### config.mk
export PLATFORM = asap7
export DESIGN_NAME = alu_pipe
export DESIGN_NICKNAME = d
export VERILOG_FILES = /design/src/rtl/alu_pipe.sv
export SDC_FILE = /design/constraint.sdc
export NUM_CORES = 1
export LEC_CHECK = 0
export ABC_AREA = 1
export BUFFER_PORTS_ARGS = -buffer_cell BUFx3_ASAP7_75t_R
export CAP_MARGIN = 10
export CORE_ASPECT_RATIO = 1.5
export CORE_MARGIN = 0.75
export CORE_UTILIZATION = 50
export CORNER = BC
export DETAILED_ROUTE_END_ITERATION = 8
export PLACE_DENSITY_LB_ADDON = 0.05
export SLEW_MARGIN = 25
export SYNTH_ARGS = -nofsm -noshare
export SYNTH_HDL_FRONTEND = slang
export SYNTH_SLANG_ARGS = --single-unit
### constraint.sdc
# times in ps, capacitances in fF
create_clock -name clk -period 520 [get_ports clk]
set_clock_uncertainty 15 [all_clocks]
set_input_delay 104 -clock clk [delete_from_list [all_inputs] [get_ports clk]]
set_output_delay 104 -clock clk [all_outputs]
set_load 2 [all_outputs]
### src/rtl/alu_pipe.sv
// Two-stage pipelined integer ALU: 8 opcodes, valid/ready on both sides, ZF/SF/OF condition codes.
// Build option: define ALU_SHIFT_EN to implement SHL/SHR/SAR; otherwise ops 101-111 retire as illegal.
module alu_pipe #(
  parameter int WIDTH = 64,
  parameter int SHW   = $clog2(WIDTH)
) (
  input  logic             clk,
  input  logic             rst_n,
  input  logic             in_valid,
  output logic             in_ready,
  input  logic [2:0]       in_op,
  input  logic             in_set_cc,
  input  logic [WIDTH-1:0] in1,
  input  logic [WIDTH-1:0] in2,
  output logic             out_valid,
  input  logic             out_ready,
  output logic [WIDTH-1:0] out_result,
  output logic             out_of,
  output logic             out_illegal,
  output logic [2:0]       cc
);

  typedef enum logic [2:0] {
    OP_ADD = 3'd0,
    OP_SUB = 3'd1,
    OP_AND = 3'd2,
    OP_XOR = 3'd3,
    OP_OR  = 3'd4,
    OP_SHL = 3'd5,
    OP_SHR = 3'd6,
    OP_SAR = 3'd7
  } op_e;

  localparam int MSB = WIDTH - 1;

  logic             r_s1_valid;
  logic [2:0]       r_s1_op;
  logic             r_s1_set_cc;
  logic [WIDTH-1:0] r_s1_a;
  logic [WIDTH-1:0] r_s1_b;

  logic             r_s2_valid;
  logic             r_s2_set_cc;
  logic [WIDTH-1:0] r_s2_result;
  logic             r_s2_of;
  logic             r_s2_illegal;
  logic [2:0]       r_cc;

  logic             w_s2_adv;
  logic             w_out_fire;
  logic [WIDTH-1:0] w_sum;
  logic [WIDTH-1:0] w_diff;
  logic             w_add_of;
  logic             w_sub_of;
  logic [WIDTH-1:0] w_result;
  logic             w_of;
  logic             w_illegal;

  // Stage 2 may load whenever its slot is empty or being drained this cycle.
  assign w_s2_adv   = !r_s2_valid || out_ready;
  assign in_ready   = !r_s1_valid || w_s2_adv;
  assign w_out_fire = r_s2_valid && out_ready;

  always_ff @(posedge clk or negedge rst_n) begin
    if (!rst_n) begin
      r_s1_valid  <= 1'b0;
      r_s1_op     <= 3'd0;
      r_s1_set_cc <= 1'b0;
      r_s1_a      <= '0;
      r_s1_b      <= '0;
    end else if (in_ready) begin
      r_s1_valid <= in_valid;
      if (in_valid) begin
        r_s1_op     <= in_op;
        r_s1_set_cc <= in_set_cc;
        r_s1_a      <= in1;
        r_s1_b      <= in2;
      end
    end
  end

  assign w_sum    = r_s1_a + r_s1_b;
  assign w_diff   = r_s1_a - r_s1_b;
  assign w_add_of = (r_s1_a[MSB] == r_s1_b[MSB]) && (w_sum[MSB]  != r_s1_a[MSB]);
  assign w_sub_of = (r_s1_a[MSB] != r_s1_b[MSB]) && (w_diff[MSB] != r_s1_a[MSB]);

`ifdef ALU_SHIFT_EN
  logic [SHW-1:0] w_shamt;
  assign w_shamt = r_s1_b[SHW-1:0];
`endif

  always_comb begin
    w_result  = '0;
    w_of      = 1'b0;
    w_illegal = 1'b0;
    case (r_s1_op)
      OP_ADD: begin
        w_result = w_sum;
        w_of     = w_add_of;
      end
      OP_SUB: begin
        w_result = w_diff;
        w_of     = w_sub_of;
      end
      OP_AND: w_result = r_s1_a & r_s1_b;
      OP_XOR: w_result = r_s1_a ^ r_s1_b;
      OP_OR:  w_result = r_s1_a | r_s1_b;
`ifdef ALU_SHIFT_EN
      OP_SHL: w_result = r_s1_a << w_shamt;
      OP_SHR: w_result = r_s1_a >> w_shamt;
      OP_SAR: w_result = $signed(r_s1_a) >>> w_shamt;
      default: w_result = '0;
`else
      default: w_illegal = 1'b1;
`endif
    endcase
  end

  always_ff @(posedge clk or negedge rst_n) begin
    if (!rst_n) begin
      r_s2_valid   <= 1'b0;
      r_s2_set_cc  <= 1'b0;
      r_s2_result  <= '0;
      r_s2_of      <= 1'b0;
      r_s2_illegal <= 1'b0;
    end else if (w_s2_adv) begin
      r_s2_valid <= r_s1_valid;
      if (r_s1_valid) begin
        r_s2_set_cc  <= r_s1_set_cc;
        r_s2_result  <= w_result;
        r_s2_of      <= w_of;
        r_s2_illegal <= w_illegal;
      end
    end
  end

  // Condition codes commit only when the producing beat actually leaves the block.
  always_ff @(posedge clk or negedge rst_n) begin
    if (!rst_n) begin
      r_cc <= 3'b100;
    end else if (w_out_fire && r_s2_set_cc && !r_s2_illegal) begin
      r_cc <= {(r_s2_result == '0), r_s2_result[MSB], r_s2_of};
    end
  end

  assign out_valid   = r_s2_valid;
  assign out_result  = r_s2_result;
  assign out_of      = r_s2_of;
  assign out_illegal = r_s2_illegal;
  assign cc          = r_cc;

endmodule

# == Word-level counts from Yosys, hierarchy flattened ==
# Cells that the tools add are included.
# op_classes
n_addsub,2
n_eq_ne,8
n_mux,3
bitwise,3
reduce_logical,15
# op_table
op,count
one-hot mux 64 bit (5 select lines),1
adder 64 bit,1
AND 64 bit,1
zero test 64 bit,1
bitwise OR 64 bit,1
subtractor 64 bit,1
bitwise XOR 64 bit,1
"== test 3 x 2 -> 1 bit, second input constant",2
logical AND 1 bit,5
OR reduction 5 bit,1
AND reduction 2 bit,2
"== test 3 x 1 -> 1 bit, second input constant",1
"== test 3 bit, second input constant",1
zero test 1 bit,3
zero test 3 bit,1
inequality test 1 bit,3
logical OR 1 bit,2
one-hot mux 1 bit (2 select lines),1
== test 1 bit,1
two-way mux 1 bit,1
# word_totals
register_bits,204
inputBits,136
out_inout_bits,71
elab_cells,42

# == Longest topological paths before layout ==
# Gate-level depths: netlist of run 1.
# depth
word_depth,4
mapped_depth,15
depth_no_buf,15

# == Least setup slack after synthesis of run 1 ==
# Ideal clock, no wire load.
# synth_timing
path_kind,input-to-output
startpoint,input port out_ready
endpoint,output port in_ready
arrival_time_ps,182.1
required_time_ps,401.0
slack_ps,218.9
stages,4
n_path_buf,2
path_cell_list,NOR2x1 -> NAND2x1 -> BUFx2 -> BUFx2
# synth_via
elab_chain_len,2
# synth_rtl
item,line,text
start: declaration,16,"input logic out_ready,"
logical OR 1 bit,60,assign w_s2_adv = !r_s2_valid || out_ready;
logical OR 1 bit,61,assign in_ready = !r_s1_valid || w_s2_adv;
end: declaration,10,"output logic in_ready,"
# No other way between the ends.

# == Final worst setup path of run 1 ==
# layout_timing
startpoint,register r_s2_valid (netlist: out_valid)
endpoint,register r_s2_result[63] (netlist: out_result[63])
# layout_via
elab_chain_len,3
# layout_rtl
item,line,text
start: declaration,42,logic r_s2_valid;
start signal: assignment,127,r_s2_valid <= r_s1_valid;
zero test 1 bit,60,
logical OR 1 bit,60,
AND reduction 2 bit (no source line),-,
end signal: assignment,130,r_s2_result <= w_result;
end: declaration,44,logic [WIDTH-1:0] r_s2_result;
# No other way between the ends.
# A chain may end at the register's enable or synchronous reset.

==> summary.txt, run 1 <==
All-Layer GR Usage: 0.1804
Max stage delay cell, worst path: DFFASRHQNx1
Worst Tran Pin Value: 210.4 ps
fmax: 2.915 GHz
DPL Wire Length: 10.18 mm
Worst-Skew Late Latency: 66 ps
synth cell count leaders: 407 x AOI21x1, 395 x NAND2x1, 393 x NOR2x1, 378 x INVx1, 309 x OAI21x1
P_leak: 198.2 nW
fin area: 379.2 um^2
Final Wtd Congestion: 0.7125
Avg Synthesized Cell Area: 0.1150 um^2
cell family with most CP delay: buffers and inverters
GRT overflow: 0
Post-Synthesis Cells: 3038
worst hold stages: 1
antenna-violating nets left: 0
routed via count: 28770
M3 wire len: 6.595 mm
XOR/XNOR share of the synthesized area: 0.06387
post-synthesis register bit count: 204
PwrDens: 10310 nW/um^2
hold buffer count at CTS: 0
Cell Area, Placed: 374.2 um^2
CTS sink count: 204
Core Area: 692.3 um^2
wire length on M4: 838 um
Reg2Reg Setup Slack: 177 ps
CP Launch Type: flip-flop
register area share after synthesis: 0.2214
part of the cycle the worst path needs: 0.6596
Die ar.: 781.7 um^2
most frequent cell after synthesis: AOI21x1
ranking of synthesized cells by area: DFFASRHQNx1 22%, AOI21x1 14%, OAI21x1 10%, NAND2x1 9.9%, NOR2x1 9.8%
synthesized area: 349.3 um^2
Crit. End Element: flip-flop
Remaining DRCs: 0
TritonCTS Buffers: 13
Final Hold Violating Endpoints: 0
Worst Hold Class: reg2reg
Critical Path RT: 563 ps
Die H: 33.87 um
drt first pass iters: 5
largest family of logic cells by synthesized area: compound AO/OA/AOI/OAI gates
slowest stage delay, CP: 50 ps
Fill cells: 4156
PnR Total Power: 3.910 mW
RSZ-0062 raised after global routing: no
Critical R2R Launch: out_valid
DR vias/cell: 8.006
compound-cell area share of the yosys netlist: 0.3536
Die W: 23.08 um
Post-Route WL: 11.92 mm
ant diodes: 0
M2 wire length: 3.238 mm
Worst EP arrival: 386 ps
Initial Util: 0.5045
vias in the first global route: 26490
Setup TNS: 0 ps
Yosys warnings: 1
fin crit period: 343.0 ps
Max-Cap Viols: 0
CTS tree: done
Port Buffers: 206
Hold EP: out_result[13]
# IOs: 207
reg2reg end: out_result[63]
clk buf depth: 3
Crit Path Max Fanout: 40
starting DRC count in detailed routing: 518
setup violators final: 0
VDD IR-drop max: 6857 uV
top cell type's share of synthesized area: 0.2214
largest net degree at the start of global routing: 77
Post-synth ARST share: 1.000
first-pass GRT wire length: 16.71 mm
worst path cell trace: NOR2x1 -> NOR2x2 -> INVx2 -> BUFx6f -> AO21x1 -> AO221x1 -> AO21x1 -> NOR2x1 -> AOI21x1
critical path type: reg2reg
simple-gate portion of the synthesized area: 0.2735
WP buf/inv: 2
Worst Reg2Reg Path Length in Cells: 9
Slew HR: 0.3423
post-synthesis adder-cell area fraction: 0.001545
Unique masters post-synth: 44
Area growth syn-to-layout: 8.558%
Avg WL per Cell: 3.318 um
Slew Limit Fails: 0
Rows: 119
NumNets Final: 3487
status: completed
H-tree depth: 1
Hold Crit Start: out_result[13]
fraction of final layout cells with drive strength greater than 1: 0.1914
setup bufs post-CTS: 0
Root Buffer: BUFx8
post-CTS resize count: 0
Most used DFF post-synth: DFFASRHQNx1
Reg clk slew, reported paths: 14 ps
cell taking the most area after synthesis: DFFASRHQNx1
routing by layer:
layer | share of wire | track usage | vias up
M1 | - | - | 10390
M4 | 0.070 | 0.02244 | 503
M7 | 0.0067 | 0.009720 | -
M2 | 0.27 | 0.3065 | 15950
M5 | 0.097 | 0.1092 | 26
M3 | 0.55 | 0.4250 | 1872
M6 | 0.00050 | 0.0005627 | 22
flip-flops by register name, indices dropped and copies added (netlist names):
signal	count
r_s1_b	64
out_illegal	1
cc	3
out_result	64
r_s1_set_cc	1
r_s1_valid	1
r_s1_op	3
r_s1_a	64
out_of	1
out_valid	1
r_s2_set_cc	1
area by class of cell:
type / count / area [um^2] / area share
timing repair buffer: 230 / 20.66 / 0.05449
clock buffer: 17 / 4.389 / 0.01157
tie: 204 / 8.923 / 0.02353
clock inverter: 4 / 0.5832 / 0.001538
sequential: 204 / 77.33 / 0.2040
tap: 238 / 6.940 / 0.01830
multi-input combinational: 2292 / 242.1 / 0.6384
inverter: 404 / 18.27 / 0.04818
stage by stage:
step | cells | setup WS, ps | utilization | hold slack (ps)
floorplan | 3241 | 218.9 | - | 23.31
global placement | 3570 | 154.7 | 0.5400 | 25.33
detailed placement | 3572 | 150.1 | 0.5405 | 25.53
CTS | 3593 | 182.0 | 0.5477 | 23.53
global route | 3593 | 167.4 | 0.5477 | 24.87
finish | 3593 | 177.0 | 0.5477 | 25.88
where the power goes:
group	switching [mW]	total, mW	internal [mW]
clock network	0.223	0.462	0.239
logic	1.63	2.57	0.936
registers	0.197	0.879	0.683
kinds of logic (layout without fill, tap and decap cells):
kind of cell,count (synthesis),in the layout
XOR/XNOR,139,139
AND/OR/NAND/NOR,1049,1049
AO/OA/AOI/OAI,1101,1101
buffers and inverters,541,655
other,1,204
adder cells (fa/ha/maj),3,3
flip-flops,204,204
layout by cell type (no fill, tap or decap), types with 10 or more instances in the layout:
master	Yosys	layout
AOI21x1	407	407
NAND2x1	395	393
NOR2x1	393	392
INVx1	378	377
OAI21x1	309	309
BUFx3	33	221
AO21x1	212	212
DFFASRHQNx1	204	204
TIEHIx1	1	204
OA21x2	88	88
AND3x1	89	88
XOR2x2	83	83
AND2x2	72	72
XNOR2x2	55	55
AO221x1	46	46
OR2x2	26	26
AOI22x1	22	22
NAND2x2	19	21
INVx2	17	18
NAND3x1	13	13
AND4x1	12	12
NOR2x2	10	11
AND5x1	10	10
BUFx16f	0	10
how the worst max path moves through the flow:
| stage | slack [ps] | cells after the start | to | start |
|---|---|---|---|---|
| 3_3_place_gp | 155 | 10 | out_result[63] | out_ready |
| 6_report | 177 | 9 | out_result[63] | out_valid |
| 2_1_floorplan | 219 | 4 | in_ready | out_ready |
| 5_1_grt | 167 | 13 | out_result[38] | r_s1_b[1] |
| 4_1_cts | 182 | 11 | out_result[56] | r_s1_b[1] |
| 3_5_place_dp | 150 | 10 | out_result[63] | out_ready |
No activity file was read; power rests on OpenSTA's default activity.
==> run 2: changes to the inputs <==
--- a/config.mk
+++ b/config.mk
@@ -5,7 +5,7 @@
 export SDC_FILE = /design/constraint.sdc
 export NUM_CORES = 1
 export LEC_CHECK = 0
-export ABC_AREA = 1
+export ABC_AREA = 0
 export BUFFER_PORTS_ARGS = -buffer_cell BUFx3_ASAP7_75t_R
 export CAP_MARGIN = 10
 export CORE_ASPECT_RATIO = 1.5
==> constraint.sdc (replaced) <==
# times in ps, capacitances in fF
create_clock -name clk -period 329 [get_ports clk]
set_clock_uncertainty 15 [all_clocks]
set_input_delay 65.8 -clock clk [delete_from_list [all_inputs] [get_ports clk]]
set_output_delay 65.8 -clock clk [all_outputs]
set_load 2 [all_outputs]
==> run 2 against run 1 <==
  * The flow now finishes with violations (negative setup slack)
  * Sequential share of layout area grew 0.17 points
  * Largest power group unchanged
  * Sequential cell count did not move
  * Fmax down 0.14%
  * Critical endpoint is now out_result[46]
  * Synthesized cell count is 15% lower
  * Largest cell class unchanged
  * Highest routed layer unchanged
==> summary.txt, run 2 <==
synth cell count leaders: 370 x AO21x1, 204 x DFFASRHQNx1, 200 x AND2x2, 192 x INVx1, 181 x BUFx2
H-tree depth: 1
Hold Crit Start: out_ready
DPL Wire Length: 8.451 mm
Worst Setup SP: r_s1_b[0]
M2 wire length: 3.177 mm
Post-Route WL: 10.51 mm
Post-Synthesis Cells: 2587
cell taking the most area after synthesis: DFFASRHQNx1
Avg Synthesized Cell Area: 0.1222 um^2
Hold EP: out_valid
Die H: 32.30 um
worst hold stages: 3
Final Hold Violating Endpoints: 0
Most used DFF post-synth: DFFASRHQNx1
top sig layer: M7
Port Buffers: 206
register area: 77.33 um^2
PwrDens: 16140 nW/um^2
ranking of synthesized cells by area: DFFASRHQNx1 24%, AO21x1 10%, AND2x2 5.5%, XNOR2x2 5.2%, NOR2x1 4.9%
Die W: 22.03 um
Worst EP arrival: 387 ps
fmax: 2.911 GHz
Core Area: 626.1 um^2
Remaining DRCs: 0
Unique masters post-synth: 46
fin crit period: 343.5 ps
Critical Path RT: 373 ps
register area share after synthesis: 0.2445
first-pass GRT wire length: 15.04 mm
routed via count: 28470
worst path cell trace: INVx1 -> AND2x2 -> FAx1 -> MAJx2 -> OA211x2 -> OA211x2 -> OA211x2 -> OA211x2 -> BUFx6f -> OA21x2 -> AO21x1 -> AO32x1 -> OA222x2
Yosys warnings: 1
GRT overflow: 0
most used cell, CP: OA211x2
Die ar.: 711.7 um^2
fraction of final layout cells with drive strength greater than 1: 0.4487
Worst Hold Class: in2reg
antenna-violating nets left: 0
area occupied by multi-input gates: 215.9 um^2
fin worst setup slack: -14.50 ps
most common cell after layout, fill and taps aside: BUFx3
largest net degree at the start of global routing: 54
Root Buffer: BUFx8
wire length on M4: 1.030 mm
most frequent cell after synthesis: AO21x1
CTS tree: done
clk buf depth: 3
Reg2Reg Setup Slack: -14 ps
Worst Tran Pin Value: 157.7 ps
Cell Area, Placed: 359.2 um^2
starting DRC count in detailed routing: 755
Area growth syn-to-layout: 18.92%
Slew HR: 0.5073
All-Layer GR Usage: 0.1728
DR vias/cell: 8.229
vias in the first global route: 25730
part of the cycle the worst path needs: 1.044
Crit Path Max Fanout: 4
TritonCTS Buffers: 13
WP buf/inv: 2
Slew Limit Fails: 0
slowest stage delay, CP: 49 ps
Critical R2R Launch: r_s1_b[0]
RSZ-0062 raised after global routing: yes
Crit. End Element: flip-flop
Post-synth ARST share: 1.000
CP Launch Type: flip-flop
Rows: 113
critical path type: reg2reg
cell family with most CP delay: compound AO/OA/AOI/OAI gates
setup violators final: 22
pre-CTS setup slack: -15.40 ps
Reg clk slew, reported paths: 16 ps
drt first pass iters: 6
Initial Util: 0.5051
reg2reg end: out_result[46]
Avg WL per Cell: 3.039 um
Worst Reg2Reg Path Length in Cells: 13
P_leak: 221.2 nW
Fin Hold WS: 3.295 ps
synthesized area: 316.3 um^2
Setup TNS: -135.0 ps
ant diodes: 0
NumNets Final: 3367
fin area: 376.1 um^2
status: finished, violations left
Max-Cap Viols: 0
VDD IR-drop max: 8108 uV
violated checks: negative setup slack
top cell type's share of synthesized area: 0.2445
commonest cells after routing, fill and taps aside: 456 x BUFx3, 366 x AO21x1, 204 x DFFASRHQNx1, 204 x TIEHIx1, 198 x AND2x2
Max stage delay cell, worst path: DFFASRHQNx1
Worst-Skew Late Latency: 66 ps
Final Wtd Congestion: 0.6970
Fill cells: 3641
CTS sink count: 204
post-synthesis register bit count: 204
# IOs: 207
M3 wire len: 5.637 mm
[run 2: cell types whose count changed after synthesis, moves of 158 or more]
cell	previous run	this run
AOI21x1	407	44
NAND2x1	395	104
OAI21x1	309	72
NOR2x1	393	176
INVx1	378	192
AO21x1	212	370
[run 2: worst register-to-register path, stage delays in order (launching register included)]
cell and delay [ps]:
DFFASRHQNx1 49, INVx1 13, AND2x2 17, FAx1 17, MAJx2 26, OA211x2 27, OA211x2 27, OA211x2 24
OA211x2 27, BUFx6f 15, OA21x2 18, AO21x1 18, AO32x1 23, OA222x2 21
[run 2: worst max-delay path by stage]
stage,to,slack (ps),cells past startpoint
3_3_place_gp,out_result[38],-13,13
2_1_floorplan,out_result[38],-10,12
5_1_grt,out_result[54],-18,12
3_5_place_dp,out_result[38],-15,13
6_report,out_result[46],-14,13
4_1_cts,out_result[60],-14,13
[run 2: final cells by class]
| class | instances | area share |
|---|---|---|
| clock buffer | 16 | 0.01105 |
| clock inverter | 4 | 0.0007754 |
| inverter | 192 | 0.02241 |
| multi-input combinational | 1990 | 0.5740 |
| sequential | 204 | 0.2056 |
| tap | 226 | 0.01752 |
| tie | 204 | 0.02373 |
| timing repair buffer | 624 | 0.1449 |
[run 2: through the flow]
step           std cells  utilization  power (mW)
4_1_cts             3443       0.5982       5.998
3_3_place_gp        3280       0.5737       5.217
6_report            3460       0.6007       6.072
2_1_floorplan       2790            -       4.284
5_1_grt             3460       0.6007       6.212
3_5_place_dp        3280       0.5737       5.235
[run 2: kinds of logic (layout without fill, tap and decap cells)]
family          after synthesis  count (layout)  synth area share
compound gates              936             936            0.3336
xor+xnor                    159             159           0.08096
fa+ha+maj                    80              80           0.03365
buf+inv                     392             836           0.07436
flops                       204             204            0.2445
other cells                   1             204         0.0001383
simple gates                815             815            0.2328
[run 2: per-layer routing]
metal / vias up / global-route usage
M1: 10220 / -
M2: 15690 / 0.3380
M3: 2109 / 0.4012
M4: 442 / 0.02946
M5: 8 / 0.05808
M6: 6 / 0.002140
M7: - / 0.006113
[run 2: timing repair]
action,CTS,global route
setup buffers,8,17
setup endpoints to repair,30,37
resized for setup,8,2
hold buffers,135,0
hold endpoints to repair,153,0
pin swaps,26,34
[run 2: report_power, final]
| part | internal, mW | switching [mW] |
|---|---|---|
| clock | 0.356 | 0.356 |
| combinational | 2.01 | 2.05 |
| sequential | 1.07 | 0.224 |
| total | 3.44 | 2.63 |
==> run 3: changes to the inputs <==
--- a/config.mk
+++ b/config.mk
@@ -8,7 +8,7 @@
 export ABC_AREA = 0
 export BUFFER_PORTS_ARGS = -buffer_cell BUFx3_ASAP7_75t_R
 export CAP_MARGIN = 10
-export CORE_ASPECT_RATIO = 1.5
+export CORE_ASPECT_RATIO = 0.5
 export CORE_MARGIN = 0.75
 export CORE_UTILIZATION = 50
 export CORNER = BC
==> run 3 against run 2 <==
  * The flow still finishes with violations (negative setup slack)
  * Largest power group unchanged
  * Die area grew 0.43%
  * Routed wire length fell by 4.3%
  * Core utilization fell by 0.18 points
  * Register-to-register slack is essentially flat
  * Clock power increased by 9.0%
  * Non-clock buffer count shrank 15
  * Count of clock-buffer cells in the layout rose by 3
  * Fmax grew 0.38%
  * First-iteration DRC count rose by 15%
  * Sequential cell count unchanged
==> summary.txt, run 3 (synthesis results as in run 2) <==
status: finished, violations left
violated checks: negative setup slack
clk buf depth: 3
PwrDens: 16310 nW/um^2
VDD IR-drop max: 5243 uV
Die ar.: 714.8 um^2
CTS tree: done
H-tree depth: 1
antenna-violating nets left: 0
fin area: 373.5 um^2
P_leak: 220.6 nW
ant diodes: 0
Post-Route WL: 10.06 mm
Crit. End Element: flip-flop
Initial Util: 0.5072
CTS sink count: 204
starting DRC count in detailed routing: 868
drt first pass iters: 5
Die H: 19.28 um
part of the cycle the worst path needs: 1.040
Remaining DRCs: 0
first-pass GRT wire length: 14.47 mm
Rows: 65
Worst EP arrival: 376 ps
Critical Path RT: 363 ps
routed via count: 28700
Final Util: 0.5989
Fin Hold WS: 4.979 ps
Final Hold Violating Endpoints: 0
commonest cells after routing, fill and taps aside: 446 x BUFx3, 364 x AO21x1, 204 x DFFASRHQNx1, 204 x TIEHIx1, 198 x AND2x2
Worst Tran Pin Value: 128.1 ps
Max-Cap Viols: 0
largest net degree at the start of global routing: 48
Cell Area, Placed: 356.4 um^2
setup violators final: 22
Die W: 37.07 um
Root Buffer: BUFx8
Slew Limit Fails: 0
Worst Hold Class: in2reg
Reg clk slew, reported paths: 13 ps
All-Layer GR Usage: 0.1645
DPL Wire Length: 8.028 mm
fin worst setup slack: -13.19 ps
Port Buffers: 206
Avg WL per Cell: 2.973 um
pre-CTS setup slack: -14.38 ps
Area growth syn-to-layout: 18.09%
Slew HR: 0.5996
TritonCTS Buffers: 13
NumNets Final: 3352
RSZ-0062 raised after global routing: yes
most common cell after layout, fill and taps aside: BUFx3
GRT overflow: 0
Worst-Skew Late Latency: 67 ps
CP Launch Type: flip-flop
Crit Path Max Fanout: 4
critical path type: reg2reg
fraction of final layout cells with drive strength greater than 1: 0.4472
vias in the first global route: 24390
Final Wtd Congestion: 0.6608
fmax: 2.922 GHz
Core Area: 623.6 um^2
Setup TNS: -149.5 ps
# IOs: 207
DR vias/cell: 8.483
fin crit period: 342.2 ps
[run 3: where the power goes]
part | internal [mW] | switching (mW)
Clock | 0.415 | 0.360
Sequential | 1.07 | 0.231
Combinational | 2.00 | 2.02
Total | 3.48 | 2.61
[run 3: critical path: stages (launching register included)]
cell	delay, ps
DFFASRHQNx1	48
INVx1	11
AND2x2	17
FAx1	17
MAJx2	26
OA211x2	25
OA211x2	24
OA211x2	23
OA211x2	29
BUFx3	17
AO21x1	15
XNOR2x2	21
AO221x1	18
OA21x2	16
[run 3: final cells by class]
type                            count  area [um^2]
Clock buffer                       19        4.855
Tie cell                          204        8.923
Clock inverter                      2       0.2041
Tap cell                          163        4.753
Sequential cell                   204        77.33
Inverter                          192        8.427
Timing Repair Buffer              609        52.90
Fill cell                        3597        250.1
Multi-Input combinational cell   1990        216.1
[run 3: path summary, 6_finish.rpt]
check,start,end,slack (ps),depth (start not counted)
worst max-delay path,r_s1_b[0],out_result[38],-13,13
worst min-delay path,out_ready,out_valid,5,3
worst max register to register,r_s1_b[0],out_result[38],-13,13
worst min register to register,r_s2_set_cc,r_s2_set_cc,24,1
max in group asynchronous,rst_n,r_s1_b[58],202,3
min in group asynchronous,rst_n,r_s1_b[26],7,2
[run 3: layer usage]
metal	vias up	wire length (um)	GRT usage
M1	10190	-	-
M2	15720	3736	0.4118
M3	2480	4485	0.3097
M4	300	1585	0.05962
M5	4	248	0.02165
M6	0	3	0
M7	-	0	0
[run 3: repair_timing]
item / in CTS / in global routing
resized for setup: 6 / 9
setup buffers: 9 / 8
hold endpoints to repair: 143 / 0
pin swaps: 21 / 36
hold buffers: 135 / 0
setup endpoints to repair: 30 / 38
[run 3: through the flow]
stage          total power, mW  std cells
6_report                 6.092       3383
5_1_grt                  6.242       3383
2_1_floorplan            4.284       2790
4_1_cts                  6.015       3375
3_5_place_dp             5.194       3210
3_3_place_gp             5.183       3210
